### src/rtl/pwm_capture.sv
// pwm_capture: measures high time and period of an asynchronous PWM input in
// clk cycles, strobes each complete measurement and flags a stuck input.
// Optional glitch filter: define PWM_CAPTURE_FILTER_EN to insert a
// FILTER_LEN-deep majority-free persistence filter after the synchroniser.
module pwm_capture #(
  parameter int unsigned W          = 16,
  parameter int unsigned FILTER_LEN = 3
) (
  input  logic         clk,
  input  logic         rst,
  input  logic         pwm_in,
  output logic [W-1:0] high_time,
  output logic [W-1:0] period,
  output logic         valid,
  output logic         timeout,
  output logic         level
);

  typedef enum logic [1:0] {
    S_IDLE = 2'd0,
    S_ARM  = 2'd1,
    S_HIGH = 2'd2,
    S_LOW  = 2'd3
  } state_t;

  // Counter value one below saturation: an edge arriving now still measures
  // 2^W-1, no edge now means the measurement can no longer complete.
  localparam logic [W-1:0] CNT_MAX  = {W{1'b1}};
  localparam logic [W-1:0] CNT_LAST = {{(W-1){1'b1}}, 1'b0};

  logic sync1_q;
  logic sync2_q;
  logic s;
  logic p_q;
  logic rise;
  logic fall;

  state_t       state_q, state_d;
  logic [W-1:0] cnt_q, cnt_d;
  logic [W-1:0] hi_tmp_q, hi_tmp_d;
  logic [W-1:0] high_time_q, high_time_d;
  logic [W-1:0] period_q, period_d;
  logic         valid_q, valid_d;
  logic         timeout_q, timeout_d;
  logic         stuck;

  // Two-flop synchroniser bringing pwm_in into the clk domain.
  always_ff @(posedge clk or posedge rst) begin
    if (rst) begin
      sync1_q <= 1'b0;
      sync2_q <= 1'b0;
    end else begin
      sync1_q <= pwm_in;
      sync2_q <= sync1_q;
    end
  end

`ifdef PWM_CAPTURE_FILTER_EN
  localparam int unsigned FCW = (FILTER_LEN < 2) ? 1 : $clog2(FILTER_LEN + 1);

  logic [FCW-1:0] fcnt_q, fcnt_d;
  logic           filt_q, filt_d;

  // Filter output follows the synchronised level only once it has differed
  // for FILTER_LEN consecutive samples; any agreeing sample restarts the run.
  always_comb begin
    fcnt_d = '0;
    filt_d = filt_q;
    if (sync2_q != filt_q) begin
      if (fcnt_q == FCW'(FILTER_LEN - 1)) begin
        filt_d = sync2_q;
      end else begin
        fcnt_d = fcnt_q + 1'b1;
      end
    end
  end

  // Filter state register.
  always_ff @(posedge clk or posedge rst) begin
    if (rst) begin
      fcnt_q <= '0;
      filt_q <= 1'b0;
    end else begin
      fcnt_q <= fcnt_d;
      filt_q <= filt_d;
    end
  end

  assign s = filt_q;
`else
  localparam int unsigned FILTER_LEN_UNUSED = FILTER_LEN;

  assign s = sync2_q;
`endif

  // Previous conditioned level for edge detection.
  always_ff @(posedge clk or posedge rst) begin
    if (rst) begin
      p_q <= 1'b0;
    end else begin
      p_q <= s;
    end
  end

  assign rise  = s & ~p_q;
  assign fall  = ~s & p_q;
  assign stuck = (cnt_q == CNT_LAST) && !rise && !fall;

  // Next-state logic: counter, measurement FSM and output registers.
  always_comb begin
    state_d     = state_q;
    cnt_d       = (cnt_q == CNT_MAX) ? cnt_q : cnt_q + 1'b1;
    hi_tmp_d    = hi_tmp_q;
    high_time_d = high_time_q;
    period_d    = period_q;
    valid_d     = 1'b0;
    timeout_d   = timeout_q;

    // Every rising edge restarts the count so cnt+1 is the distance to it.
    if (rise) begin
      cnt_d = '0;
    end

    case (state_q)
      // A high level at reset release looks like a rise; wait for a real fall.
      S_IDLE: begin
        if (fall) begin
          state_d = S_ARM;
        end
      end
      S_ARM: begin
        if (rise) begin
          state_d = S_HIGH;
        end
      end
      S_HIGH: begin
        if (fall) begin
          hi_tmp_d = cnt_q + 1'b1;
          state_d  = S_LOW;
        end else if (stuck) begin
          timeout_d = 1'b1;
          state_d   = s ? S_IDLE : S_ARM;
        end
      end
      S_LOW: begin
        if (rise) begin
          high_time_d = hi_tmp_q;
          period_d    = cnt_q + 1'b1;
          valid_d     = 1'b1;
          timeout_d   = 1'b0;
          state_d     = S_HIGH;
        end else if (stuck) begin
          timeout_d = 1'b1;
          state_d   = s ? S_IDLE : S_ARM;
        end
      end
      default: begin
        state_d = S_IDLE;
      end
    endcase
  end

  // State and output registers.
  always_ff @(posedge clk or posedge rst) begin
    if (rst) begin
      state_q     <= S_IDLE;
      cnt_q       <= '0;
      hi_tmp_q    <= '0;
      high_time_q <= '0;
      period_q    <= '0;
      valid_q     <= 1'b0;
      timeout_q   <= 1'b0;
    end else begin
      state_q     <= state_d;
      cnt_q       <= cnt_d;
      hi_tmp_q    <= hi_tmp_d;
      high_time_q <= high_time_d;
      period_q    <= period_d;
      valid_q     <= valid_d;
      timeout_q   <= timeout_d;
    end
  end

  assign high_time = high_time_q;
  assign period    = period_q;
  assign valid     = valid_q;
  assign timeout   = timeout_q;
  assign level     = s;

endmodule
### config.mk
export PLATFORM = asap7
export DESIGN_NAME = pwm_capture
export DESIGN_NICKNAME = d
export VERILOG_FILES = /design/src/rtl/pwm_capture.sv
export SDC_FILE = /design/constraint.sdc
export NUM_CORES = 1
export LEC_CHECK = 0
export BUFFER_PORTS_ARGS = -buffer_cell BUFx2_ASAP7_75t_R
export CAP_MARGIN = 25
export CELL_PAD_IN_SITES_DETAIL_PLACEMENT = 1
export CELL_PAD_IN_SITES_GLOBAL_PLACEMENT = 2
export CORE_ASPECT_RATIO = 2
export CORE_MARGIN = 2.5
export CORE_UTILIZATION = 44
export CORNER = BC
export CTS_CLUSTER_SIZE = 14
export DETAILED_ROUTE_END_ITERATION = 7
export GPL_TIMING_DRIVEN = 0
export HOLD_SLACK_MARGIN = 12.0
export PLACE_DENSITY = 0.95
export SLEW_MARGIN = 20
export SYNTH_ARGS = -nofsm -noshare
export SYNTH_HDL_FRONTEND = slang
export SYNTH_SLANG_ARGS = --single-unit
export TNS_END_PERCENT = 20
### constraint.sdc
# times in ps, capacitances in fF
create_clock -name clk -period 523 [get_ports clk]
set_input_delay 52.3 -clock clk [delete_from_list [all_inputs] [get_ports clk]]
set_output_delay 52.3 -clock clk [all_outputs]
set_load 1 [all_outputs]
### asap7_excerpts/config.mk
# Some lines of asap7/config.mk
# The design's config.mk overrides what is set with ?=.
export DONT_USE_CELLS          = *x1p*_ASAP7* *xp*_ASAP7*
export DONT_USE_CELLS          += SDF* ICG*
export PLACE_DENSITY ?= 0.60
export MIN_ROUTING_LAYER       ?= M2
export MIN_CLK_ROUTING_LAYER   ?= M4
export MAX_ROUTING_LAYER       ?= M7
### asap7_excerpts/tech.lef
# Some lines of asap7/lef/asap7_tech_1x_201209.lef
LAYER M2
  TYPE ROUTING ;
  DIRECTION HORIZONTAL ;
  WIDTH 0.018 ;
  PITCH 0.045 0.036 ;
END M2
LAYER M3
  TYPE ROUTING ;
  DIRECTION VERTICAL ;
  PITCH 0.036 ;
  WIDTH 0.018 ;
END M3
LAYER M4
  TYPE ROUTING ;
  DIRECTION HORIZONTAL ;
  PITCH 0.048 ;
  WIDTH 0.024 ;
END M4
LAYER M5
  TYPE ROUTING ;
  DIRECTION VERTICAL ;
  PITCH 0.048 ;
  WIDTH 0.024 ;
END M5
LAYER M6
  TYPE ROUTING ;
  DIRECTION HORIZONTAL ;
  PITCH 0.064 ;
  WIDTH 0.032 ;
END M6
LAYER M7
  TYPE ROUTING ;
  DIRECTION VERTICAL ;
  PITCH 0.064 ;
  WIDTH 0.032 ;
  TYPE ROUTING ;
  DIRECTION VERTICAL ;
END M7
# Some lines of asap7/lef/asap7sc7p5t_28_R_1x_220121a.lef
SITE asap7sc7p5t
  CLASS CORE ;
  SIZE 0.054 BY 0.270 ;
END asap7sc7p5t
### asap7_excerpts/setRC.tcl
# Some lines of asap7/setRC.tcl
# Resistance in kohm and capacitance in fF, per um of wire. Final timing uses extracted values instead.
set_layer_rc -layer M2 -resistance 4.62311E-02 -capacitance 1.84542E-01
set_layer_rc -layer M3 -resistance 3.63251E-02 -capacitance 1.53955E-01
set_layer_rc -layer M4 -resistance 2.03083E-02 -capacitance 1.89434E-01
set_layer_rc -layer M5 -resistance 1.93005E-02 -capacitance 1.71593E-01
set_layer_rc -layer M6 -resistance 1.18619E-02 -capacitance 1.76146E-01
set_layer_rc -layer M7 -resistance 1.25311E-02 -capacitance 1.47030E-01
set_wire_rc -signal -resistance 3.23151E-02 -capacitance 1.73323E-01
set_wire_rc -clock -resistance 5.13971E-02 -capacitance 1.44549E-01
### asap7_excerpts/cells.lib
/* An excerpt, not the whole library; the values are those that the flow read. It holds, for a
   selection of cell families, the type with the most instances after synthesis of the first run.
   Some cells of the worst setup path after layout of the first run are included. Delay tables are
   given for some arcs of that path. The other tables are samples, cut to their first index points.
   All files have the units and conditions of the first. Other cells, attributes and tables are
   omitted. */
/* asap7/lib/NLDM/asap7sc7p5t_AO_RVT_FF_nldm_211120.lib.gz */
library (asap7sc7p5t_AO_RVT_FF_nldm_211120) {
  delay_model : table_lookup;
  capacitive_load_unit (1,ff);
  leakage_power_unit : "1pW";
  time_unit : "1ps";
  voltage_unit : "1V";
  nom_temperature : 0;
  nom_voltage : 0.77;
  operating_conditions (PVT_0P77V_0C) {
    process : 1;
    temperature : 0;
    voltage : 0.77;
  }
  power_lut_template (power_template_7x7_x1) {
    variable_1 : input_transition_time;
    variable_2 : total_output_net_capacitance;
  }
  cell (AO21x1_ASAP7_75t_R) {
    area : 0.08748;
    leakage_power () {
      value : 82.0151;
    }
    pin (Y) {
      direction : output;
      function : "(A1 * A2) + (B)";
      internal_power () {
        related_pin : "B";
        when : "(!A1 * !A2)";
        rise_power (power_template_7x7_x1) {
          index_1 ("5, 10");
          index_2 ("0.72, 1.44, 2.88");
          values ( \
            "0.124563, 0.130423, 0.135505", \
            "0.118582, 0.123404, 0.128664" \
          );
        }
      }
    }
    pin (A1) {
      direction : input;
      capacitance : 0.620008;
      rise_capacitance : 0.620008;
      fall_capacitance : 0.611597;
    }
    pin (A2) {
      direction : input;
      capacitance : 0.634173;
      rise_capacitance : 0.634173;
      fall_capacitance : 0.634001;
    }
    pin (B) {
      direction : input;
      capacitance : 0.634463;
      rise_capacitance : 0.626818;
      fall_capacitance : 0.634463;
    }
  }
}
/* asap7/lib/NLDM/asap7sc7p5t_INVBUF_RVT_FF_nldm_220122.lib.gz */
library (asap7sc7p5t_INVBUF_RVT_FF_nldm_211120) {
  cell (INVx1_ASAP7_75t_R) {
    area : 0.04374;
    leakage_power () {
      value : 32.6162;
    }
    pin (Y) {
      direction : output;
      function : "!A";
    }
    pin (A) {
      direction : input;
      capacitance : 0.683716;
      rise_capacitance : 0.683678;
      fall_capacitance : 0.683716;
    }
  }
}
/* asap7/lib/NLDM/asap7sc7p5t_SIMPLE_RVT_FF_nldm_211120.lib.gz */
library (asap7sc7p5t_SIMPLE_RVT_FF_nldm_250407) {
  lu_table_template (delay_template_7x7) {
    variable_1 : input_net_transition;
    variable_2 : total_output_net_capacitance;
  }
  cell (OR3x2_ASAP7_75t_R) {
    area : 0.10206;
    pin (Y) {
      direction : output;
      function : "(A) + (B) + (C)";
      timing () {
        related_pin : "B";
        timing_sense : positive_unate;
        timing_type : combinational;
        cell_fall (delay_template_7x7) {
          index_1 ("5, 10, 20, 40, 80, 160, 320");
          index_2 ("1.44, 2.88, 5.76, 11.52, 23.04, 46.08, 92.16");
          values ( \
            "23.9023, 26.8267, 31.5432, 39.4717, 53.6361, 80.7003, 134.334", \
            "24.965, 27.8852, 32.607, 40.5387, 54.7085, 81.7863, 135.418", \
            "27.2098, 30.1221, 34.8466, 42.7785, 56.9524, 84.0419, 137.67", \
            "31.377, 34.3458, 39.1263, 47.0778, 61.2802, 88.3873, 141.991", \
            "37.87, 40.9262, 45.8467, 53.9963, 68.4202, 95.6369, 149.232", \
            "48.1023, 51.3454, 56.4928, 64.7899, 79.3269, 106.657, 160.408", \
            "64.4479, 68.0027, 73.5497, 82.2485, 97.0238, 124.364, 178.1" \
          );
        }
      }
    }
    pin (A) {
      direction : input;
      capacitance : 0.654571;
      rise_capacitance : 0.654571;
      fall_capacitance : 0.653536;
    }
    pin (B) {
      direction : input;
      capacitance : 0.613134;
      rise_capacitance : 0.601292;
      fall_capacitance : 0.613134;
    }
    pin (C) {
      direction : input;
      capacitance : 0.643408;
      rise_capacitance : 0.630368;
      fall_capacitance : 0.643408;
    }
  }
}
/* asap7/lib/NLDM/asap7sc7p5t_SEQ_RVT_FF_nldm_220123.lib */
library (asap7sc7p5t_SEQ_RVT_FF_nldm_220123) {
  lu_table_template (delay_template_7x7) {
    variable_1 : input_net_transition;
    variable_2 : total_output_net_capacitance;
  }
  power_lut_template (passive_power_template_7x1) {
    variable_1 : input_transition_time;
  }
  cell (DFFASRHQNx1_ASAP7_75t_R) {
    area : 0.37908;
    leakage_power () {
      value : 190.671;
    }
    pin (QN) {
      direction : output;
      function : "IQN";
      timing () {
        related_pin : "CLK";
        timing_sense : non_unate;
        timing_type : rising_edge;
        cell_fall (delay_template_7x7) {
          index_1 ("5, 10, 20, 40, 80, 160, 320");
          index_2 ("0.72, 1.44, 2.88, 5.76, 11.52, 23.04, 46.08");
          values ( \
            "36.5224, 40.4407, 46.7566, 56.3899, 71.9257, 99.6584, 153.253", \
            "38.0546, 41.9779, 48.2945, 57.9249, 73.4601, 101.169, 154.744", \
            "40.8568, 44.7739, 51.0991, 60.73, 76.2625, 103.966, 157.508", \
            "45.0069, 48.9207, 55.2367, 64.8754, 80.4174, 108.155, 161.747", \
            "50.5199, 54.4289, 60.7485, 70.3828, 85.9414, 113.695, 167.257", \
            "57.7569, 61.6462, 67.9493, 77.5765, 93.1119, 120.851, 174.49", \
            "66.8251, 70.6945, 76.9778, 86.5942, 102.135, 129.85, 183.41" \
          );
        }
      }
    }
    pin (CLK) {
      direction : input;
      capacitance : 0.503152;
      rise_capacitance : 0.503152;
      fall_capacitance : 0.502958;
      internal_power () {
        when : "(!D * !RESETN * !SETN * !QN)";
        rise_power (passive_power_template_7x1) {
          index_1 ("5, 10, 20");
          values ( \
            "0.3345, 0.32966, 0.324972" \
          );
        }
      }
    }
    pin (D) {
      direction : input;
      capacitance : 0.623429;
      rise_capacitance : 0.623429;
      fall_capacitance : 0.620511;
    }
    pin (RESETN) {
      direction : input;
      capacitance : 0.802909;
      rise_capacitance : 0.802909;
      fall_capacitance : 0.800303;
    }
    pin (SETN) {
      direction : input;
      capacitance : 1.16446;
      rise_capacitance : 1.16211;
      fall_capacitance : 1.16446;
    }
    ff (IQN,IQNN) {
      clear : "!SETN";
      clocked_on : "CLK";
      next_state : "!D";
      preset : "!RESETN";
    }
  }
}
---- Word level (Yosys, flattened, before mapping) ----
Index checks and enable logic that the tools add are counted.
cells by class
  multiplexer cells ....................... 15
  equality and inequality tests ........... 9
  add/sub/neg operators ................... 1
  bitwise operators ....................... 4
  reduce and logical (&&, ||, !) cells .... 10
operator list
  operator                                                          number
  16-bit == test (second input constant)                            2
  16-bit two-way mux                                                2
  16-bit by 1-bit adder with 16-bit output (second input constant)  1
  2-bit two-way mux                                                 5
  2-bit != test (second input constant)                             4
  2-bit case mux with 4 select lines                                1
  2-bit AND reduction                                               4
  1-bit two-way mux                                                 6
  2-bit == test (second input constant)                             2
  1-bit AND                                                         2
  2-bit by 1-bit == test with 1-bit output (second input constant)  1
  1-bit logical AND                                                 2
  1-bit logical NOT                                                 2
  2-bit logical NOT                                                 1
  1-bit inverter                                                    2
  1-bit case mux with 2 select lines                                1
  2-bit nonzero test                                                1
storage, ports and cells
  logic and storage cells ................. 49
  output and inout port bits .............. 35
  input port bits ......................... 3
  flip-flop bits (word level) ............. 71

---- Depth between registers and ports, before layout ----
Gate-level depths: netlist of the first run.
  word-level depth ........................ 8
  mapped depth ............................ 7
  mapped depth without buffers ............ 5

---- Worst setup path before layout of the first run ----
Ideal clock, no wire load.
  kind .................................... reg-to-reg
  start ................................... register cnt_q[0]
  end ..................................... register cnt_q[14]
  setup slack ............................. 330.4 ps
  path buffers ............................ 3
  period minus slack after synthesis ...... 192.6 ps
  data required time ...................... 508.3 ps
  library setup time ...................... 14.7 ps
  stages on the path, launching flop included .. 8
  data arrival time ....................... 177.9 ps
  path through ............................ DFFASRHQNx1 BUFx6f OR4x1 BUFx6f OR2x6 AOI211x1 BUFx6f AO31x2
between the ends
  cells in the longest elaborated chain, start to end .. 3
  elaborated cells between the ends (all ways) .. 5
  classes of those cells .................. add/sub (1); eq/ne (2); mux (2)
ends and longest elaborated chain
  item                                      RTL line  text
  start: declaration                        39        logic [W-1:0] cnt_q, cnt_d;
  start signal: assignment                  175       cnt_q <= cnt_d;
  16-bit by 1-bit adder with 16-bit output  112       cnt_d = (cnt_q == CNT_MAX) ? cnt_q : cnt_q + 1'b1;
  16-bit two-way mux                        112
  16-bit two-way mux                        120       if (rise) begin
Parallel ways exist; a longest one is shown, timed or not. The select of a mux whose other input is x is not followed.
A chain may end at the register's enable or synchronous reset.

---- Worst setup path after layout of the first run ----
  start ................................... register cnt_q[8]
  end ..................................... register cnt_q[14]
Same word-level chain as after synthesis.

---- Use of the excerpt's cells after synthesis of the first run ----
cells by type
  cell type                      number  area of all instances (um^2)
  DFFASRHQNx1                    71      26.915
  INVx1                          39      1.706
  AO21x1                         38      3.324
  OR3x2                          2       0.204
  types not in the excerpt (25)  142     15.032
  all cells                      292     47.181

---- Cell delays on the worst setup path of the routed design of the first run ----
Loads are pin plus wire capacitance. Wire resistance can move a delay away from a plain table lookup.
start of the path
  kind .................................... reg-to-reg
  clock arrival at the launching flip-flop .. 46.3 ps
arcs
  cell type    arc        edge in and out  wire delay to the input (ps)  input transition (ps)  load capacitance (fF)  arc delay (ps)
  DFFASRHQNx1  CLK -> QN  rise -> fall     0.0                           16.9                   4.28                   54.7
  OR4x1        A -> Y     fall -> fall     0.3                           35.2                   2.31                   34.9
  OR3x2        B -> Y     fall -> fall     0.2                           18.9                   6.24                   34.9
  AOI211x1     C -> Y     fall -> rise     0.2                           23.4                   4.53                   28.2
  BUFx6f       A -> Y     rise -> rise     0.6                           47.7                   8.58                   22.5
  AO31x2       B -> Y     rise -> rise     0.7                           13.8                   0.72                   18.4
at the end point
  data arrival time ....................... 242.2 ps
  data required time ...................... 556.1 ps
  setup slack ............................. 313.9 ps

==> flow_metrics.env, run 1 <==
export IMPL_io_pins=38
export IMPL_routed_via_density=5.48
export IMPL_numPortBuffers=37
export IMPL_fin_worst_skew_ps=2.99
export IMPL_postPlaceCellArea_um2=56.7
export IMPL_synth_area_um2=47.2
export IMPL_clkTransAtPathRegs_ps=17
export IMPL_r2r_slack_ps=314
export IMPL_cp_end_kind="register"
export IMPL_synth_seq_cells=71
export IMPL_dieHeight_um=19.6
export IMPL_grt_overflow_total=0
export IMPL_core_um2=104
export IMPL_tightest_slew_ps=86.4
export IMPL_ys_seq_area_share_pct=57.0
export IMPL_cp_required_ps=556
export IMPL_r2r_end="cnt_q[14]"
export IMPL_power_density_nw_per_um2=8380
export IMPL_maxSlewHeadroom_pct=73.0
export IMPL_clk_latency_ps=47
export IMPL_p_leak_nw=27.8
export IMPL_peakVddDrop_uv=2080
export IMPL_fmax_ghz=4.78
export IMPL_drive_gt1_share_pct=33.7
export IMPL_slew_violations=0
export IMPL_final_area_um2=58.6
export IMPL_hold_viol_final=0
export IMPL_cp_start_kind="register"
export IMPL_num_rows=53
export IMPL_layout_setup_ws_ps=314
export IMPL_reg2reg_depth=5
export IMPL_holdWs_ps=14.8
export IMPL_hp_class="in2reg"
export IMPL_cts_made_buffers=9
export IMPL_maxCapViolations=0
export IMPL_syn_to_final_growth_pct=24.2
export IMPL_grt_total_usage_pct=4.86
export IMPL_status="finished clean"
export IMPL_ys_warn_count=1
export IMPL_antenna_cells=0
export IMPL_wire_per_inst_um=1.78
export IMPL_fin_crit_ps=209
export IMPL_start_util_pct=45.6
export IMPL_drtIter0Drc=49
export IMPL_cts_tree="done"
export IMPL_final_setup_tns_ps=0
export IMPL_setup_viol=0
export IMPL_dpl_hpwl_um=736
export IMPL_grt_max_degree=26
export IMPL_critPathMaxFanout=10
export IMPL_wl_um=935
export IMPL_critical_path_arrival_ps=242
export IMPL_crit_type="reg2reg"
export IMPL_finalCritPeriodShare_pct=40.0
export IMPL_gp_congestion=0.524
export IMPL_grt_pass1_wl_mm=1.49
export IMPL_die_x_um=12.3
export IMPL_cts_root_buffer="BUFx4"
export IMPL_synth_distinct_cells=29
export IMPL_min_to="sync1_q"
export IMPL_synthCells=292
export IMPL_vias=2870
export IMPL_cts_path_max_buffers=2
export IMPL_clock_sinks=71
export IMPL_avgSynthCellArea_um2=0.162
export IMPL_first_global_vias=2894
export IMPL_firstDrtPassIters=3
export IMPL_rsz0062_at_grt="false"
export IMPL_hp_start="pwm_in"
export IMPL_place_ws_ps=318
export IMPL_htree_levels=3
export IMPL_ant_nets=0
export IMPL_die_area_um2=242
export IMPL_final_util_pct=56.6
export IMPL_r2r_start="cnt_q[8]"
export IMPL_hold_depth=2
export IMPL_cts_resized=0
export IMPL_fin_nets=416
export IMPL_drc=0
==> critical path, stage by stage (launching register included) <==
cell and delay [ps]:
DFFASRHQNx1 55, OR4x1 35, OR3x2 35, AOI211x1 28
BUFx6f 23, AO31x2 18
==> cells in the mapped netlist (all sizes together) <==
| master | number | share of area (%) |
|---|---|---|
| OR2 | 5 | 1.2 |
| OR5 | 2 | 0.49 |
| NOR2 | 15 | 2.8 |
| DFFASRHQN | 71 | 57 |
| INV | 42 | 4.0 |
| NAND2 | 21 | 3.9 |
| OAI21 | 4 | 0.99 |
| TIEHI | 1 | 0.093 |
| AND2 | 16 | 3.0 |
| AO21 | 38 | 7.0 |
| AOI22 | 1 | 0.31 |
| OR3 | 7 | 1.4 |
| BUF | 15 | 2.9 |
| XOR2 | 12 | 4.1 |
| OA21 | 23 | 5.0 |
| AOI21 | 1 | 0.25 |
| AOI211 | 1 | 0.37 |
| AO31 | 5 | 2.5 |
| NOR3 | 1 | 0.34 |
| OR4 | 9 | 2.0 |
| AND4 | 1 | 0.22 |
| OA211 | 1 | 0.25 |
==> cell families after synthesis <==
logic type | synth area share, %
AOI/OAI and AO/OA | 16.7
xor gates and xnor gates | 4.08
buffers and inverters | 6.89
DFF | 57.0
other | 0.0927
and+or+nand+nor | 15.2
==> where the power goes <==
part | total [W] | switching (W) | leakage (nW) | internal [W]
registers | 0.000213 | 0.0000182 | 7.65 | 0.000195
logic | 0.000128 | 0.0000620 | 18.7 | 0.0000665
clock network | 0.000150 | 0.0000745 | 1.45 | 0.0000752
total | 0.000491 | 0.000155 | 27.8 | 0.000336
==> stage by stage <==
stage	total power (W)	std cells
after floorplan	0.000306	362
after global placement	0.000343	505
after detailed placement	0.000347	507
after CTS	0.000497	524
after global routing	0.000508	524
final	0.000491	524
==> sequential cells by signal (all words and copies together) (netlist names) <==
register,count
state_q,2
period,16
cnt_q,16
level,1
sync1_q,1
hi_tmp_q,16
valid,1
p_q,1
timeout,1
high_time,16
==> worst max-delay path by stage <==
stage                             end  depth (start not counted)  slack [ps]  startpoint
after detailed placement    cnt_q[14]                          5         318    cnt_q[8]
after global routing        cnt_q[14]                          5         308    cnt_q[8]
after global placement    hi_tmp_q[7]                          2         296         rst
after floorplan             cnt_q[14]                          7         330    cnt_q[0]
final                       cnt_q[14]                          5         314    cnt_q[8]
after CTS                   cnt_q[14]                          6         315    cnt_q[1]
==> per-layer routing <==
layer	global-route usage [%]	share of wire [%]	routed length [µm]
M2	8.32	32	297
M3	11.8	59	556
M4	1.66	5.8	54
M5	1.47	2.9	27
M6	0	0	0
M7	0	0	0
==> what timing repair did <==
action / in CTS / in global routing
hold buffers: 1 / 0
setup buffers: 0 / 0
endpoints found under the hold margin: 1 / 0
setup endpoints to repair: 0 / 0
==> cell type report <==
cell class	instances	area (µm²)
buffer	15	1.37
clock buffer	12	1.50
clock inverter	4	0.321
fill	743	45.0
inverter	42	1.90
multi-input combinational	163	17.0
sequential	71	26.9
tap	106	3.09
tie	71	3.11
timing repair buffer	40	3.41
==> cell usage in the layout (no fill, tap or decap), drive strengths merged <==
cell       netlist  final
AND2            16     16
AND4             1      1
AO21            38     38
AO31             5      5
AOI21            1      1
AOI211           1      1
AOI22            1      1
BUF             15     67
DFFASRHQN       71     71
INV             42     46
NAND2           21     21
NOR2            15     15
NOR3             1      1
OA21            23     23
OA211            1      1
OAI21            4      4
OR2              5      5
OR3              7      7
OR4              9      9
OR5              2      2
TIEHI            1     71
XOR2            12     12
(Power assumes the default switching activity.)
==> run 2, diff against run 1 <==
--- a/config.mk
+++ b/config.mk
@@ -11,13 +11,13 @@
 export CELL_PAD_IN_SITES_GLOBAL_PLACEMENT = 2
 export CORE_ASPECT_RATIO = 2
 export CORE_MARGIN = 2.5
-export CORE_UTILIZATION = 44
+export CORE_UTILIZATION = 37
 export CORNER = BC
 export CTS_CLUSTER_SIZE = 14
 export DETAILED_ROUTE_END_ITERATION = 7
 export GPL_TIMING_DRIVEN = 0
 export HOLD_SLACK_MARGIN = 12.0
-export PLACE_DENSITY = 0.95
+export PLACE_DENSITY = 0.88
 export SLEW_MARGIN = 20
 export SYNTH_ARGS = -nofsm -noshare
 export SYNTH_HDL_FRONTEND = slang
==> constraint.sdc (replaced) <==
# times in ps, capacitances in fF
create_clock -name clk -period 170 [get_ports clk]
set_input_delay 17 -clock clk [delete_from_list [all_inputs] [get_ports clk]]
set_output_delay 17 -clock clk [all_outputs]
set_load 1 [all_outputs]
==> run 2 against run 1 <==
The run now ends with setup timing unresolved. Global-route usage fell by 0.30 points. First-iteration DRC count is 22% higher. Utilization down 6.8 points. Maximum frequency grew 7.2%. Worst setup slack got worse by 340 ps. Total power increased to 3.1 times the previous value. Via count is 7.7% higher.
==> flow_metrics.env, run 2 (same netlist as run 1, synthesis figures left out) <==
export IMPL_start_util_pct=38.0
export IMPL_drive_gt1_share_pct=38.8
export IMPL_ant_nets=0
export IMPL_final_area_um2=61.9
export IMPL_dieHeight_um=21.0
export IMPL_grt_max_degree=29
export IMPL_fin_crit_ps=195
export IMPL_power_density_nw_per_um2=24600
export IMPL_grt_pass1_wl_mm=1.57
export IMPL_antenna_cells=0
export IMPL_setup_viol=44
export IMPL_syn_to_final_growth_pct=31.2
export IMPL_clkTransAtPathRegs_ps=18
export IMPL_finalCritPeriodShare_pct=115
export IMPL_maxSlewHeadroom_pct=84.0
export IMPL_routed_via_density=5.48
export IMPL_cts_root_buffer="BUFx4"
export IMPL_die_area_um2=272
export IMPL_firstDrtPassIters=2
export IMPL_mostFrequentLayoutCells="DFFASRHQNx1, TIEHIx1, BUFx2"
export IMPL_power_w=0.00152
export IMPL_drt_m2_wl_um=329
export IMPL_postPlaceCellArea_um2=56.9
export IMPL_cts_tree="done"
export IMPL_wire_per_inst_um=1.79
export IMPL_violations="setup timing"
export IMPL_dp_cells=517
export IMPL_io_pins=38
export IMPL_layout_setup_ws_ps=-25.1
export IMPL_drtIter0Drc=60
export IMPL_vias=3090
export IMPL_fin_nets=446
export IMPL_first_global_vias=3019
export IMPL_layout_cells_non_filler=564
export IMPL_num_rows=58
export IMPL_htree_levels=3
export IMPL_crit_type="reg2reg"
export IMPL_slew_violations=0
export IMPL_core_um2=124
export IMPL_clock_sinks=71
export IMPL_wl_mm=1.01
export IMPL_final_setup_tns_ps=-676
export IMPL_wl_m3_um=597
export IMPL_fin_worst_skew_ps=2.96
export IMPL_drc=0
export IMPL_status="complete, but fails checks"
export IMPL_numPortBuffers=37
export IMPL_rsz0062_at_grt="true"
export IMPL_fmax_ghz=5.13
export IMPL_gp_congestion=0.537
export IMPL_cp_start_kind="register"
export IMPL_peakVddDrop_uv=6310
export IMPL_dpl_hpwl_um=751
export IMPL_p_leak_nw=31.8
export IMPL_hp_class="in2async"
export IMPL_grt_overflow_total=0
export IMPL_maxCapViolations=0
export IMPL_grt_total_usage_pct=4.55
export IMPL_critical_path_arrival_ps=228
export IMPL_cts_path_max_buffers=2
export IMPL_wl_m4_um=56
export IMPL_critPathMaxFanout=6
export IMPL_hold_viol_final=0
export IMPL_clk_latency_ps=47
export IMPL_cts_made_buffers=9
export IMPL_cp_end_kind="register"
export IMPL_cp_required_ps=203
export IMPL_tightest_slew_ps=51.1
export IMPL_die_x_um=13.0
export IMPL_holdWs_ps=14.8
==> run 2: changes by cell type in the layout (fill, tap and decap cells not counted), sizes merged <==
cell | before | now
INV | 46 | 47
BUF | 67 | 96
==> run 2: worst paths after layout <==
| check | from | end | slack (ps) | cells after the start |
|---|---|---|---|---|
| max | cnt_q[2] | cnt_q[12] | -25 | 6 |
| min | rst | p_q | 15 | 5 |
| max reg2reg | cnt_q[2] | cnt_q[12] | -25 | 6 |
| min reg2reg | sync1_q | level | 31 | 1 |
| max in group asynchronous | rst | cnt_q[3] | 104 | 6 |
| min in group clk | pwm_in | sync1_q | 15 | 5 |
==> run 2: report_power, final <==
part / total, W / switching, W / internal [W]
registers: 0.000647 / 0.0000488 / 0.000598
logic: 0.000437 / 0.000206 / 0.000231
clock network: 0.000440 / 0.000233 / 0.000207
==> run 2: area by class of cell <==
class | instances | area, µm²
clock buffer | 11 | 1.33
tie | 71 | 3.11
buffer | 14 | 1.68
tap | 116 | 3.38
sequential | 71 | 26.9
inverter | 42 | 1.95
clock inverter | 5 | 0.365
multi-input combinational | 163 | 17.1
fill | 823 | 62.4
timing repair buffer | 71 | 6.08
==> run 2: worst max-delay path: stages (launching register included) <==
cell         delay (ps)
DFFASRHQNx1          48
OR4x1                32
BUFx6f               17
BUFx6f               14
OR3x1                27
XOR2x2               30
AO21x1               13
==> run 2: what timing repair did <==
action,CTS,global route
hold buffers,8,0
pin swaps,13,27
setup endpoints to repair,65,64
gates cloned,0,1
resized for setup,17,11
endpoints found under the hold margin,23,0
setup buffers,11,12
==> run 2: metrics by stage <==
step	worst slack, ps	util [%]
floorplan	-22.2	-
global placement	-34.2	45.3
detailed placement	-36.5	45.8
CTS	-25.8	48.7
global route	-28.6	49.8
finish	-25.1	49.8
==> run 2: per-layer routing <==
metal | part of all wire, % | GRT usage [%]
M7 | 0 | 0
M2 | 33 | 8.05
M4 | 5.5 | 1.39
M6 | 0 | 0
M3 | 59 | 10.9
M5 | 2.9 | 1.44
